===== src/rtl/game_pkg.sv =====
`default_nettype none
// ============================================================================
// Module   : game_pkg
// Purpose  : Shared definitions for the kitchen game. Holds the round-state
//            encoding, the order slot count, the empty-slot time value and
//            the score width. game_logic and the display decode these values.
// Revision : 1.0 - initial release
// ============================================================================
package game_pkg;

    typedef enum logic [1:0] {
        ST_IDLE   = 2'd0,
        ST_RUN    = 2'd1,
        ST_PAUSED = 2'd2,
        ST_DONE   = 2'd3
    } round_state_t;

    localparam int              c_num_slots  = 4;
    localparam int              c_idx_w      = 2;
    localparam int              c_time_w     = 5;
    localparam logic [4:0]      c_empty_time = 5'd31;
    localparam int              c_score_w    = 10;
    localparam int              c_score_max  = 1023;

endpackage

`default_nettype wire


===== src/rtl/order_slot_select.sv =====
`default_nettype none
// ============================================================================
// Module   : order_slot_select
// Purpose  : Combinational slot picker for the order scheduler.
// Ports    : i_valid      - current valid bit per slot
//            i_times      - packed remaining time per slot (slot i at [5i+:5])
//            i_occupied   - slot occupancy used for the free-slot search
//            o_oldest_idx - valid slot with the smallest remaining time
//                           (ties go to the lowest index)
//            o_any_valid  - at least one slot in i_valid is set
//            o_free_idx   - lowest index whose i_occupied bit is clear
//            o_any_free   - at least one slot in i_occupied is clear
// Revision : 1.0 - initial release
// ============================================================================
module order_slot_select
    import game_pkg::*;
(
    input  logic [c_num_slots-1:0]          i_valid,
    input  logic [c_num_slots*c_time_w-1:0] i_times,
    input  logic [c_num_slots-1:0]          i_occupied,
    output logic [c_idx_w-1:0]              o_oldest_idx,
    output logic                            o_any_valid,
    output logic [c_idx_w-1:0]              o_free_idx,
    output logic                            o_any_free
);

    logic [c_time_w-1:0] w_best_time;

    // "Oldest" means closest to expiry. The strict less-than keeps the
    // earlier (lower) index on a tie.
    always_comb begin
        o_oldest_idx = '0;
        o_any_valid  = 1'b0;
        w_best_time  = c_empty_time;
        for (int i = 0; i < c_num_slots; i++) begin
            if (i_valid[i] && (!o_any_valid || (i_times[i*c_time_w +: c_time_w] < w_best_time))) begin
                o_oldest_idx = c_idx_w'(i);
                w_best_time  = i_times[i*c_time_w +: c_time_w];
                o_any_valid  = 1'b1;
            end
        end
    end

    // Kept in its own process: the occupancy input is derived from the
    // oldest-slot result, so sharing one block would form a false loop.
    always_comb begin
        o_free_idx = '0;
        o_any_free = 1'b0;
        for (int i = c_num_slots - 1; i >= 0; i--) begin
            if (!i_occupied[i]) begin
                o_free_idx = c_idx_w'(i);
                o_any_free = 1'b1;
            end
        end
    end

endmodule

`default_nettype wire


===== src/rtl/order_scheduler.sv =====
`default_nettype none
// ============================================================================
// Module   : order_scheduler
// Purpose  : Round timer, order spawner/expirer and scorer for the kitchen
//            game. Four order slots count down once per second. A submit
//            serves the order closest to expiry. Expired orders cost points.
// Ports    : clock, reset   - system clock, synchronous active-high reset
//            i_sec_tick     - one-cycle pulse per second
//            i_start        - starts a round from IDLE or DONE
//            i_pause        - level; freezes a running round
//            i_submit       - one-cycle pulse; a dish was delivered
//            o_orders       - valid bit per slot
//            o_order_times  - 5 bits per slot (slot i at [5i+:5]), 31 = empty
//            o_time_left    - round seconds remaining
//            o_point_total  - score
//            o_submit_ack   - pulse one cycle after i_submit
//            o_submit_hit   - with ack: an order was served
//            o_round_state  - IDLE=0 RUN=1 PAUSED=2 DONE=3
// Revision : 1.0 - initial release
// ============================================================================
module order_scheduler
    import game_pkg::*;
#(
    parameter int GAME_SECONDS   = 150,
    parameter int ORDER_LIFE     = 30,
    parameter int SPAWN_PERIOD   = 20,
    parameter int SERVE_POINTS   = 20,
    parameter int EXPIRE_PENALTY = 10
)(
    input  logic                            clock,
    input  logic                            reset,
    input  logic                            i_sec_tick,
    input  logic                            i_start,
    input  logic                            i_pause,
    input  logic                            i_submit,
    output logic [c_num_slots-1:0]          o_orders,
    output logic [c_num_slots*c_time_w-1:0] o_order_times,
    output logic [7:0]                      o_time_left,
    output logic [c_score_w-1:0]            o_point_total,
    output logic                            o_submit_ack,
    output logic                            o_submit_hit,
    output logic [1:0]                      o_round_state
);

    localparam logic [7:0]          c_game_secs = 8'(GAME_SECONDS);
    localparam logic [7:0]          c_spawn_per = 8'(SPAWN_PERIOD);
    localparam logic [c_time_w-1:0] c_life      = c_time_w'(ORDER_LIFE);

    // Registered state
    round_state_t           r_state;
    logic [c_num_slots-1:0] r_valid;
    logic [c_time_w-1:0]    r_time [c_num_slots];
    logic [7:0]             r_time_left;
    logic [7:0]             r_spawn_cnt;
    logic [c_score_w-1:0]   r_score;
    logic                   r_ack;
    logic                   r_hit;

    // Next-state values
    round_state_t           w_state_nxt;
    logic [c_num_slots-1:0] w_valid_nxt;
    logic [c_time_w-1:0]    w_time_nxt [c_num_slots];
    logic [7:0]             w_time_left_nxt;
    logic [7:0]             w_spawn_nxt;
    logic [c_score_w-1:0]   w_score_nxt;
    logic                   w_hit_nxt;

    // Serve/tick stage results
    logic                   w_run_active;
    logic                   w_serve;
    logic                   w_tick;
    logic [c_num_slots-1:0] w_valid_post;
    logic [c_num_slots-1:0] w_expired;
    logic [c_time_w-1:0]    w_time_post [c_num_slots];
    logic [2:0]             w_n_exp;
    logic [15:0]            w_sum;
    logic [15:0]            w_served_score;
    logic [15:0]            w_penalty;
    logic [c_score_w-1:0]   w_score_post;

    // Slot selection
    logic [c_num_slots*c_time_w-1:0] w_times_packed;
    logic [c_idx_w-1:0]     w_oldest_idx;
    logic                   w_any_valid;
    logic [c_idx_w-1:0]     w_free_idx;
    logic                   w_any_free;

    for (genvar g = 0; g < c_num_slots; g++) begin : g_pack
        assign w_times_packed[g*c_time_w +: c_time_w] = r_time[g];
    end

    // Free-slot search runs on the post-serve, post-expiry occupancy so a
    // slot vacated this tick is immediately reusable by a spawn.
    order_slot_select u_select (
        .i_valid      (r_valid),
        .i_times      (w_times_packed),
        .i_occupied   (w_valid_post),
        .o_oldest_idx (w_oldest_idx),
        .o_any_valid  (w_any_valid),
        .o_free_idx   (w_free_idx),
        .o_any_free   (w_any_free)
    );

    assign w_run_active = (r_state == ST_RUN) && !i_pause;
    assign w_serve      = w_run_active && i_submit && w_any_valid;
    assign w_tick       = w_run_active && i_sec_tick;

    // The serve is resolved on pre-tick times. The served slot is vacated
    // first, so the tick neither decrements nor expires it.
    always_comb begin
        w_valid_post = r_valid;
        w_expired    = '0;
        for (int i = 0; i < c_num_slots; i++) begin
            w_time_post[i] = r_time[i];
            if (w_serve && (w_oldest_idx == c_idx_w'(i))) begin
                w_valid_post[i] = 1'b0;
                w_time_post[i]  = c_empty_time;
            end else if (w_tick && r_valid[i]) begin
                if (r_time[i] == c_time_w'(1)) begin
                    w_expired[i]    = 1'b1;
                    w_valid_post[i] = 1'b0;
                    w_time_post[i]  = c_empty_time;
                end else begin
                    w_time_post[i] = r_time[i] - c_time_w'(1);
                end
            end
        end
    end

    // Score: serve credit saturates high first, then the expiry penalties
    // saturate low. All penalties are summed because each expiry counts.
    always_comb begin
        w_sum          = 16'(r_score);
        if (w_serve) begin
            w_sum = 16'(r_score) + 16'(SERVE_POINTS) + 16'(r_time[w_oldest_idx]);
        end
        w_served_score = (w_sum > 16'(c_score_max)) ? 16'(c_score_max) : w_sum;
        w_n_exp        = 3'($countones(w_expired));
        w_penalty      = 16'(w_n_exp) * 16'(EXPIRE_PENALTY);
        w_score_post   = (w_served_score > w_penalty) ?
                         c_score_w'(w_served_score - w_penalty) : '0;
    end

    always_ff @(posedge clock) begin
        if (reset) begin
            r_state <= ST_IDLE;
        end else begin
            r_state <= w_state_nxt;
        end
    end

    always_comb begin
        w_state_nxt     = r_state;
        w_valid_nxt     = r_valid;
        w_time_nxt      = r_time;
        w_time_left_nxt = r_time_left;
        w_spawn_nxt     = r_spawn_cnt;
        w_score_nxt     = r_score;
        w_hit_nxt       = w_serve;

        case (r_state)
            ST_IDLE, ST_DONE: begin
                if (i_start) begin
                    w_state_nxt     = ST_RUN;
                    w_time_left_nxt = c_game_secs;
                    w_score_nxt     = '0;
                    w_spawn_nxt     = c_spawn_per;
                    w_valid_nxt     = c_num_slots'(1);
                    for (int i = 0; i < c_num_slots; i++) begin
                        w_time_nxt[i] = c_empty_time;
                    end
                    w_time_nxt[0]   = c_life;
                end
            end

            ST_RUN: begin
                if (i_pause) begin
                    w_state_nxt = ST_PAUSED;
                end else begin
                    w_valid_nxt = w_valid_post;
                    w_time_nxt  = w_time_post;
                    w_score_nxt = w_score_post;
                    if (w_tick) begin
                        w_time_left_nxt = r_time_left - 8'd1;
                        if (r_spawn_cnt == 8'd1) begin
                            w_spawn_nxt = c_spawn_per;
                            if (w_any_free) begin
                                w_valid_nxt[w_free_idx] = 1'b1;
                                w_time_nxt[w_free_idx]  = c_life;
                            end
                        end else begin
                            w_spawn_nxt = r_spawn_cnt - 8'd1;
                        end
                        // Final second: the score keeps this tick's effects,
                        // the board is wiped.
                        if (r_time_left == 8'd1) begin
                            w_state_nxt = ST_DONE;
                            w_valid_nxt = '0;
                            for (int i = 0; i < c_num_slots; i++) begin
                                w_time_nxt[i] = c_empty_time;
                            end
                        end
                    end
                end
            end

            ST_PAUSED: begin
                if (!i_pause) begin
                    w_state_nxt = ST_RUN;
                end
            end

            default: w_state_nxt = ST_IDLE;
        endcase
    end

    always_ff @(posedge clock) begin
        if (reset) begin
            r_valid     <= '0;
            for (int i = 0; i < c_num_slots; i++) begin
                r_time[i] <= c_empty_time;
            end
            r_time_left <= c_game_secs;
            r_spawn_cnt <= c_spawn_per;
            r_score     <= '0;
            r_ack       <= 1'b0;
            r_hit       <= 1'b0;
        end else begin
            r_valid     <= w_valid_nxt;
            r_time      <= w_time_nxt;
            r_time_left <= w_time_left_nxt;
            r_spawn_cnt <= w_spawn_nxt;
            r_score     <= w_score_nxt;
            r_ack       <= i_submit;
            r_hit       <= w_hit_nxt;
        end
    end

    assign o_orders      = r_valid;
    assign o_order_times = w_times_packed;
    assign o_time_left   = r_time_left;
    assign o_point_total = r_score;
    assign o_submit_ack  = r_ack;
    assign o_submit_hit  = r_hit;
    assign o_round_state = r_state;

endmodule

`default_nettype wire


===== config.mk =====
export PLATFORM = ihp-sg13g2
export DESIGN_NAME = order_scheduler
export DESIGN_NICKNAME = d
export VERILOG_FILES = /design/src/rtl/game_pkg.sv /design/src/rtl/order_slot_select.sv /design/src/rtl/order_scheduler.sv
export SDC_FILE = /design/constraint.sdc
export NUM_CORES = 1
export LEC_CHECK = 0
export BUFFER_PORTS_ARGS = -buffer_cell sg13g2_buf_2
export CAP_MARGIN = 10
export CORE_MARGIN = 20
export CORE_UTILIZATION = 45
export DETAILED_ROUTE_END_ITERATION = 10
export HOLD_SLACK_MARGIN = 0.12
export PLACE_DENSITY = 0.61
export SYNTH_ARGS = -nofsm -noshare
export SYNTH_HDL_FRONTEND = slang
export SYNTH_SLANG_ARGS = --single-unit

===== constraint.sdc =====
create_clock -name clock -period 4.4 [get_ports clock]
set_input_delay 1.32 -clock clock [delete_from_list [all_inputs] [get_ports clock]]
set_output_delay 1.32 -clock clock [all_outputs]
set_load 0.1 [all_outputs]

==> flow_metrics.py, run 1 <==
metrics = {
    "sta": {
        "timing.slew.headroom": 0.8690,
        "setup_viol": 0,
        "worst_slack_ps": 131.6,
        "worstMarginPinSlew_ps": 328.6,
        "whs_ps": 316.0,
        "post-route-min-period_ps": 4268,
        "fmax_mhz": 234.3,
        "drv_slew": 0,
        "drv_fanout": 0,
        "final.setup_skew_ps": 5.538,
        "finalSetupTns_ps": 0,
        "hold_viol": 0,
        "fin_crit_sh": 0.9701,
    },
    "global_routing": {
        "antenna_found_initial": 0,
        "grt_pass1_vias": 5752,
        "grt_pass1_wl_mm": 36.12,
        "gr-max-usage-layer": "Metal2",
        "metal3_usage": 0.1494,
        "grt_use_total": 0.08949,
        "grt_remaining_overflow": 0,
        "grt_util_metal2": 0.2129,
        "metal4_usage": 0.002612,
        "grt_max_degree": 9,
    },
    "placed_design": {
        "dpl.hpwl_mm": 18.58,
        "gp_congestion": 0.5006,
        "pre_cts_slack_ps": 73.09,
        "dpl.cell_count": 884,
        "portBuffers": 51,
        "place_area_sq_um": 10220,
    },
    "synthesis": {
        "yosysTopAreaCellShare": 0.2754,
        "netlist_instances": 782,
        "synth_area_per_cell_sq_um": 12.28,
        "yosysMostFrequentCell": "nand2_1",
        "synth-seq-cells": 54,
        "synth.distinct_cells": 38,
        "synth_area_sq_um": 9605,
        "synthTopCellsByCount": "nand2_1, a21oi_1, nor2_1, o21ai_1, dfrbpq_1",
        "synth_flop_cell": "dfrbpq_1",
        "yosysTopAreaCell": "dfrbpq_1",
        "synth_warnings": 1,
        "post_synth_main_area_contributors": "dfrbpq_1, a21oi_1, nand2_1",
        "seq_area_frac_synth": 0.2754,
    },
    "clock_tree": {
        "cts_tree": "built",
        "cts.path.max_buffers": 2,
        "clk_pin_slew_ps": 30,
        "h-tree-depth": 3,
        "root_buffer": "buf_8",
        "numCtsBuffers": 9,
        "ctsHoldBuffers": 0,
        "insertion_delay_ps": 180,
        "cts_sinks": 54,
    },
    "power": {
        "peakVddDrop_v": 0.002945,
        "leakage_nw": 646.0,
        "finalPower_mw": 1.025,
        "pwr_density_cell_nw_per_um2": 96.50,
    },
    "flow_run": {
        "cap_violations": 0,
    },
    "layout": {
        "synthToLayoutAreaGrowth_pct": 10.60,
        "layout-drive-gt1-share": 0.09607,
        "finalCoreUtilization": 0.5205,
        "final_cell_count_no_fill": 916,
        "antenna_cells": 0,
        "fin_area_sq_um": 10620,
        "fin_nets": 922,
    },
    "worst_setup_path": {
        "worstSetupEndpointType": "register",
        "slowest_delay_ps": 300,
        "crit_top_cell": "o21ai_1",
        "reg2reg_from": "o_orders[0]",
        "critPathSlowestCell": "or4_1",
        "required_ps": 4470,
        "crit_start": "o_orders[0]",
        "path_cells": "nand2b_2, a22oi_1, o21ai_1, buf_1, a21o_1, nand4_1, or4_1, a221oi_1, and3_2, mux2_2, xnor2_1, a221oi_1, or4_1, o21ai_1, nand2b_1, o21ai_1, nand4_1, o21ai_1, a21oi_2, nor2b_1, a21o_1",
        "crit_arrival_ps": 4330,
        "crit_fanout": 8,
        "cp-start-kind": "register",
        "worstSetupPathType": "reg -> reg",
    },
    "route": {
        "wl_metal4_mm": 1.249,
        "drc_errors": 0,
        "routed_wl_mm": 23.45,
        "drtIter0Drc": 456,
        "drtPass1Iterations": 4,
        "vias": 5977,
        "dr_wl_metal3_mm": 10.87,
        "wire_per_inst_microns": 25.60,
        "postRouteAntennaNets": 0,
        "vias_per_cell": 6.525,
        "wl_metal2_mm": 11.29,
    },
    "worst_hold_path": {
        "worstHoldStart": "r_spawn_cnt[6]",
        "min_path_type": "reg -> reg",
    },
    "status": {
        "run_status": "completed",
    },
    "die": {
        "die-width_microns": 186.1,
        "rows": 37,
        "io_pins": 52,
        "core_sq_um": 20410,
        "dieArea_sq_um": 34630,
        "die_h_microns": 186.1,
        "tapCellCount": 0,
        "initial_core_util": 0.4707,
    },
}
[kinds of logic (layout without fill, tap and decap cells)]
group                     count (synthesis)  in the layout  synth area share
and+or+nand+nor                         397            397            0.3742
AOI/OAI and AO/OA                       200            200            0.2119
buffers and inverters                   103            184           0.09370
DFF                                      54             54            0.2754
xor gates and xnor gates                 19             19           0.02871
muxes                                     8              8           0.01530
other                                     1             54         0.0007556
[report_power, final]
group          total [mW]  internal [mW]  switching (mW)
clock               0.282          0.152           0.129
combinational      0.0995         0.0261          0.0732
sequential          0.644          0.638         0.00516
total                1.03          0.817           0.208
[timing repair]
item                                    CTS  global route
gates resized for setup                   0             9
setup buffers                             0            21
endpoints found under the setup margin    0            10
[worst max-delay path: cells and delay by family, from the launching register on]
kind / cells / cell delay [ps]
DFF: 1 / 240
xor gates and xnor gates: 1 / 200
AOI/OAI and AO/OA: 10 / 1790
buffers and inverters: 1 / 180
muxes: 1 / 220
and+or+nand+nor: 8 / 1540
[flip-flops by register name, summed over array words and instances (netlist names)]
signal and flops:
r_spawn_cnt 8, o_time_left 8, o_round_state 2, o_submit_hit 1
o_orders 4, o_order_times 20, o_submit_ack 1, o_point_total 10
[cell type report]
type                            instances  area (sq um)
Clock inverter                          2         10.89
Tie cell                               54         391.9
Fill cell                            1244          9785
Multi-Input combinational cell        624          6067
Clock buffer                            9         212.3
Sequential cell                        54          2651
Timing Repair Buffer                  131          1058
Inverter                               42         232.2
[final timing paths]
path / endpoint / slack [ps] / depth (start not counted)
min: r_spawn_cnt[6] / 320 / 2
max reg2reg: o_point_total[0] / 130 / 21
min reg2reg: r_spawn_cnt[6] / 320 / 2
max: o_point_total[0] / 130 / 21
[routing by layer]
metal	vias up	share of wire
Metal5	-	0.0020
Metal4	8	0.053
Metal1	3004	-
Metal3	218	0.46
Metal2	2747	0.48
[cells in the final DEF, fill, tap and decap left out, types with 2 or more instances in the layout]
cell / n
a21o_1: 20
a21oi_1: 74
a21oi_2: 2
a221oi_1: 21
a22oi_1: 13
and2_1: 20
and3_1: 5
and4_1: 9
buf_1: 72
buf_2: 59
buf_8: 9
dfrbpq_1: 51
dfrbpq_2: 3
inv_1: 42
inv_2: 2
mux2_1: 7
nand2_1: 90
nand2b_1: 24
nand2b_2: 2
nand3_1: 43
nand3b_1: 10
nand4_1: 24
nor2_1: 70
nor2_2: 2
nor2b_1: 13
nor3_1: 31
nor3_2: 4
nor4_1: 18
nor4_2: 2
o21ai_1: 70
or2_1: 19
or3_1: 3
or4_1: 6
tiehi: 54
xnor2_1: 18
Note: power is estimated with default switching activity, not from simulation.
==> run 2, diff against run 1 <==
--- a/config.mk
+++ b/config.mk
@@ -5,13 +5,13 @@
 export SDC_FILE = /design/constraint.sdc
 export NUM_CORES = 1
 export LEC_CHECK = 0
-export BUFFER_PORTS_ARGS = -buffer_cell sg13g2_buf_2
 export CAP_MARGIN = 10
 export CORE_MARGIN = 20
 export CORE_UTILIZATION = 45
 export DETAILED_ROUTE_END_ITERATION = 10
+export DONT_BUFFER_PORTS = 1
 export HOLD_SLACK_MARGIN = 0.12
-export PLACE_DENSITY = 0.61
+export PLACE_DENSITY = 0.58
 export SYNTH_ARGS = -nofsm -noshare
 export SYNTH_HDL_FRONTEND = slang
 export SYNTH_SLANG_ARGS = --single-unit
==> run 2 against run 1 <==
Compared with the run above:
- utilization decreased by 1.3 points
- global-route usage barely moved
- critical path depth grew 4
- worst hold slack got worse by 5.9 ps
- routed wire length decreased by 1.8%
- via count decreased by 2.7%
- design area fell by 2.5%
- non-clock buffer count decreased by 35
- largest cell class unchanged
==> flow_metrics.py, run 2 (synthesis results as in run 1) <==
metrics = {
    "sta": {
        "final.setup_skew_ps": 4.191,
        "whs_ps": 310.0,
        "timing.slew.headroom": 0.7708,
        "fin_crit_sh": 0.9522,
        "drv_slew": 0,
        "hold_viol": 0,
        "drv_fanout": 0,
        "post-route-min-period_ps": 4190,
        "fmax_mhz": 238.7,
        "finalSetupTns_ps": 0,
        "worstMarginPinSlew_ps": 574.8,
        "setup_viol": 0,
    },
    "die": {
        "die_h_microns": 186.1,
        "die-width_microns": 186.1,
        "io_pins": 52,
        "initial_core_util": 0.4707,
        "rows": 37,
        "tapCellCount": 0,
        "core_sq_um": 20410,
        "dieArea_sq_um": 34630,
    },
    "route": {
        "vias_per_cell": 6.598,
        "wire_per_inst_microns": 26.15,
        "dr_wl_metal3_mm": 10.76,
        "drtPass1Iterations": 4,
        "drtIter0Drc": 425,
        "drc_errors": 0,
        "wl_metal4_mm": 1.007,
        "wl_metal2_mm": 11.23,
        "routed_wl_mm": 23.04,
        "postRouteAntennaNets": 0,
        "vias": 5813,
    },
    "flow_run": {
        "cap_violations": 0,
    },
    "clock_tree": {
        "cts_sinks": 54,
        "insertion_delay_ps": 180,
        "root_buffer": "buf_8",
        "clk_pin_slew_ps": 40,
        "h-tree-depth": 3,
        "ctsHoldBuffers": 0,
        "numCtsBuffers": 9,
        "cts_tree": "built",
        "cts.path.max_buffers": 2,
    },
    "global_routing": {
        "grt_pass1_vias": 5621,
        "grt_max_degree": 27,
        "grt_use_total": 0.08929,
        "antenna_found_initial": 0,
        "grt_remaining_overflow": 0,
        "grt_pass1_wl_mm": 35.97,
    },
    "worst_setup_path": {
        "reg2reg_depth": 25,
        "crit_arrival_ps": 4220,
        "crit_start": "o_order_times[1]",
        "required_ps": 4430,
        "worstSetupPathType": "reg -> reg",
        "endpoint": "o_point_total[8]",
        "cp-start-kind": "register",
        "r2r-end": "o_point_total[8]",
        "worstSetupEndpointType": "register",
        "reg2reg_from": "o_order_times[1]",
        "crit_fanout": 8,
        "regToRegSetupSlack_ps": 210,
    },
    "status": {
        "run_status": "completed",
    },
    "placed_design": {
        "dpl.hpwl_mm": 18.03,
        "gp_congestion": 0.5042,
        "portBuffers": 0,
        "dpl.cell_count": 841,
    },
    "layout": {
        "fill_cells": 1255,
        "fin_nets": 887,
        "synthToLayoutAreaGrowth_pct": 7.858,
        "final_cell_count_no_fill": 881,
        "finalCoreUtilization": 0.5076,
        "layout-drive-gt1-share": 0.05448,
        "layout_common_cells": "nand2_1, buf_1, a21oi_1, o21ai_1, nor2_1",
        "largest_reg_flops": 20,
        "layout_commonest_cell": "nand2_1",
        "antenna_cells": 0,
    },
    "power": {
        "p_sw_frac": 0.2020,
        "leakage_nw": 659.0,
        "finalPower_mw": 1.021,
        "p_comb_frac": 0.085,
        "p_int_mw": 0.8140,
        "p_seq_frac": 0.635,
        "switching_power_mw": 0.2062,
        "pwr-share-clk": 0.280,
        "peakVddDrop_v": 0.002999,
        "pwr_density_cell_nw_per_um2": 98.54,
    },
    "worst_hold_path": {
        "min_path_type": "reg -> reg",
    },
}
run 2: worst min path at each step:
stage                              start        endpoint  cells past startpoint
after floorplan           r_spawn_cnt[5]  r_spawn_cnt[5]                      2
after global placement    r_spawn_cnt[6]  r_spawn_cnt[6]                      2
after detailed placement  r_spawn_cnt[7]  r_spawn_cnt[7]                      2
after CTS                 r_spawn_cnt[7]  r_spawn_cnt[7]                      2
after global routing      r_spawn_cnt[6]  r_spawn_cnt[6]                      2
final                     r_spawn_cnt[7]  r_spawn_cnt[7]                      2
run 2: per-stage QoR:
step	worst slack [ps]	cell area [sq um]
global route	-82.31	10360
CTS	7.782	10040
floorplan	316.1	9990
finish	210.4	10360
global placement	151.6	9812
detailed placement	46.93	9812
run 2: worst max-delay path, stage by stage (launching register included):
cell and delay (ps):
dfrbpq_2 230, nand2b_2 120, a22oi_1 100, o21ai_1 130, buf_1 100, buf_1 120
a21o_1 130, nand4_1 100, buf_2 120, or4_1 220, a221oi_1 270, and3_2 240
mux2_2 220, xnor2_1 190, a221oi_1 160, or4_1 290, o21ai_1 150, buf_2 150
o21ai_1 150, a21o_1 160, and4_1 100, o21ai_1 160, buf_1 110, nand2_1 50
and4_1 110, nor4_2 160
run 2: power groups by stage:
stage	Sequential, mW	Combinational, mW	Clock, mW
global placement	0.654	0.0838	0
detailed placement	0.654	0.0841	0
global route	0.649	0.0966	0.311
finish	0.649	0.0869	0.285
floorplan	0.662	0.0622	0
CTS	0.648	0.0843	0.293
run 2: layer usage:
metal   up-vias  GRT usage  share of wire
Metal2     2668     0.2099           0.49
Metal4        7  0.0007837          0.044
Metal5        -          0         0.0018
Metal3      199     0.1524           0.47
Metal1     2939          -              -
run 2: final cells by class:
cell class / instances / area, sq um / share of cell area
repair buffers: 96 / 749.3 / 0.07233
tie cells: 54 / 391.9 / 0.03783
multi-input cells: 624 / 6115 / 0.5902
flip-flops and latches: 54 / 2649 / 0.2557
inverters: 42 / 232.2 / 0.02242
clock inverters: 2 / 10.89 / 0.001051
clock buffers: 9 / 212.3 / 0.02049
run 2: timing repair:
item	4_1_cts	5_1_grt
endpoints found under the hold margin	0	0
endpoints found under the setup margin	0	10
setup buffers	0	29
resized for setup	0	17
==> run 3, diff against run 2 <==
--- a/config.mk
+++ b/config.mk
@@ -6,12 +6,13 @@
 export NUM_CORES = 1
 export LEC_CHECK = 0
 export CAP_MARGIN = 10
-export CORE_MARGIN = 20
+export CORE_MARGIN = 25
 export CORE_UTILIZATION = 45
 export DETAILED_ROUTE_END_ITERATION = 10
 export DONT_BUFFER_PORTS = 1
 export HOLD_SLACK_MARGIN = 0.12
 export PLACE_DENSITY = 0.58
+export SKIP_CTS_REPAIR_TIMING = 1
 export SYNTH_ARGS = -nofsm -noshare
 export SYNTH_HDL_FRONTEND = slang
 export SYNTH_SLANG_ARGS = --single-unit
==> run 3 against run 2 <==
Compared with the run above:
- worst setup slack gained 33 ps
- final cell count decreased by 0.79%
- design area is 1.2% lower
- total power is 0.42% lower
- critical path depth fell by 1
- count of clock-buffer cells in the layout stayed put
- combinational power shrank 0.7%
- global-route usage down 1.1 points
- register-to-register slack better by 30 ps
==> flow_metrics.py, run 3 (synthesis results as in run 1) <==
metrics = {
    "route": {
        "postRouteAntennaNets": 0,
        "vias": 5832,
        "routed_wl_mm": 22.95,
        "drtPass1Iterations": 5,
        "vias_per_cell": 6.673,
        "wire_per_inst_microns": 26.26,
        "drtIter0Drc": 439,
        "drc_errors": 0,
    },
    "placed_design": {
        "dpl.cell_count": 845,
        "place_area_sq_um": 9838,
        "gp_congestion": 0.5024,
        "dpl.hpwl_mm": 18.32,
        "portBuffers": 0,
    },
    "sta": {
        "fin_crit_sh": 0.9446,
        "post-route-min-period_ps": 4156,
        "setup_viol": 0,
        "drv_fanout": 0,
        "worstMarginPinSlew_ps": 580.5,
        "whs_ps": 309.0,
        "final.setup_skew_ps": 3.826,
        "timing.slew.headroom": 0.7685,
        "drv_slew": 0,
        "hold_viol": 0,
        "fmax_mhz": 240.6,
    },
    "die": {
        "initial_core_util": 0.4598,
        "core_sq_um": 20890,
        "rows": 38,
        "die-width_microns": 196.1,
        "io_pins": 52,
        "tapCellCount": 0,
        "dieArea_sq_um": 38460,
        "die_h_microns": 196.1,
    },
    "power": {
        "leakage_nw": 688.9,
        "peakVddDrop_v": 0.007302,
        "pwr_density_cell_nw_per_um2": 99.30,
    },
    "layout": {
        "fin_area_sq_um": 10240,
        "synthToLayoutAreaGrowth_pct": 6.573,
        "layout_commonest_cell": "nand2_1",
        "fin_nets": 880,
        "antenna_cells": 0,
        "largest_reg_flops": 20,
        "layout-drive-gt1-share": 0.04233,
        "final_cell_count_no_fill": 874,
        "layout_common_cells": "nand2_1, buf_1, a21oi_1, o21ai_1, nor2_1",
    },
    "worst_setup_path": {
        "crit_arrival_ps": 4220,
        "cp-start-kind": "register",
        "regToRegSetupSlack_ps": 240,
        "crit_top_cell": "o21ai_1",
        "required_ps": 4460,
        "slowest_delay_ps": 330,
        "worstSetupPathType": "reg -> reg",
        "worstSetupEndpointType": "register",
        "crit_fanout": 8,
        "path_cells": "nor2b_1, nor4_1, o21ai_1, buf_1, a21o_1, a221oi_1, nand2_2, o21ai_1, and3_2, mux2_2, xnor2_1, buf_1, nor3_1, or4_1, a221oi_1, a221oi_1, buf_1, buf_1, o21ai_1, o21ai_1, o21ai_1, a21oi_2, nor2b_1, a21o_1",
        "critPathSlowestCell": "a221oi_1",
    },
    "clock_tree": {
        "cts_tree": "built",
        "root_buffer": "buf_8",
        "insertion_delay_ps": 180,
        "clk_pin_slew_ps": 30,
        "cts.path.max_buffers": 2,
        "numCtsBuffers": 9,
        "cts_sinks": 54,
        "h-tree-depth": 3,
    },
    "flow_run": {
        "cap_violations": 0,
    },
    "global_routing": {
        "grt_remaining_overflow": 0,
        "antenna_found_initial": 0,
        "grt_pass1_vias": 5518,
        "grt_use_total": 0.07850,
        "grt_max_degree": 27,
        "grt_pass1_wl_mm": 35.58,
    },
    "worst_hold_path": {
        "min_path_type": "reg -> reg",
    },
    "status": {
        "run_status": "completed",
    },
}
[run 3: cell count changes in the layout (fill, tap and decap cells not counted), sizes merged]
| cell | change |
|---|---|
| buf | -7 |
[run 3: critical path: cells and delay by family, from the launching register on]
kind / cells / cell delay [ps]
multiplexers: 1 / 230
AO/OA/AOI/OAI: 11 / 1780
buffers and inverters: 4 / 520
XOR/XNOR: 1 / 120
AND/OR/NAND/NOR: 7 / 1140
flip-flops: 1 / 250
[run 3: final timing paths]
check | startpoint | endpoint | cells past startpoint
setup / recovery | o_order_times[2] | o_point_total[0] | 24
hold / removal | r_spawn_cnt[6] | r_spawn_cnt[6] | 2
setup reg to reg | o_order_times[2] | o_point_total[0] | 24
hold reg to reg | r_spawn_cnt[6] | r_spawn_cnt[6] | 2
[run 3: where the power goes]
| group | switching (mW) | internal (mW) |
|---|---|---|
| Sequential | 0.00995 | 0.638 |
| Combinational | 0.0639 | 0.0224 |
| Clock | 0.129 | 0.152 |
[run 3: layer usage]
| metal | up-vias | track usage | wire (microns) |
|---|---|---|---|
| Metal1 | 2922 | - | - |
| Metal2 | 2696 | 0.1870 | 10850 |
| Metal3 | 212 | 0.1316 | 10920 |
| Metal4 | 2 | 0.001142 | 1145 |
| Metal5 | - | 0 | 35 |
[run 3: area by class of cell]
class	instances	area, sq um
tie cells	54	391.9
repair buffers	89	660.4
clock inverters	2	10.89
inverters	42	232.2
multi-input cells	624	6082
fillers	1324	10650
clock buffers	9	212.3
flip-flops and latches	54	2647
[run 3: stage by stage]
stage | setup WS [ps] | TNS (ps) | utilization | power [mW]
CTS | 107.1 | 0 | 0.4816 | 1.023
finish | 243.7 | 0 | 0.4900 | 1.017
detailed placement | 12.11 | 0 | 0.4709 | 0.7382
floorplan | 316.1 | 0 | - | 0.7245
global route | -27.03 | -69.11 | 0.4900 | 1.055
global placement | 80.76 | 0 | 0.4709 | 0.7375
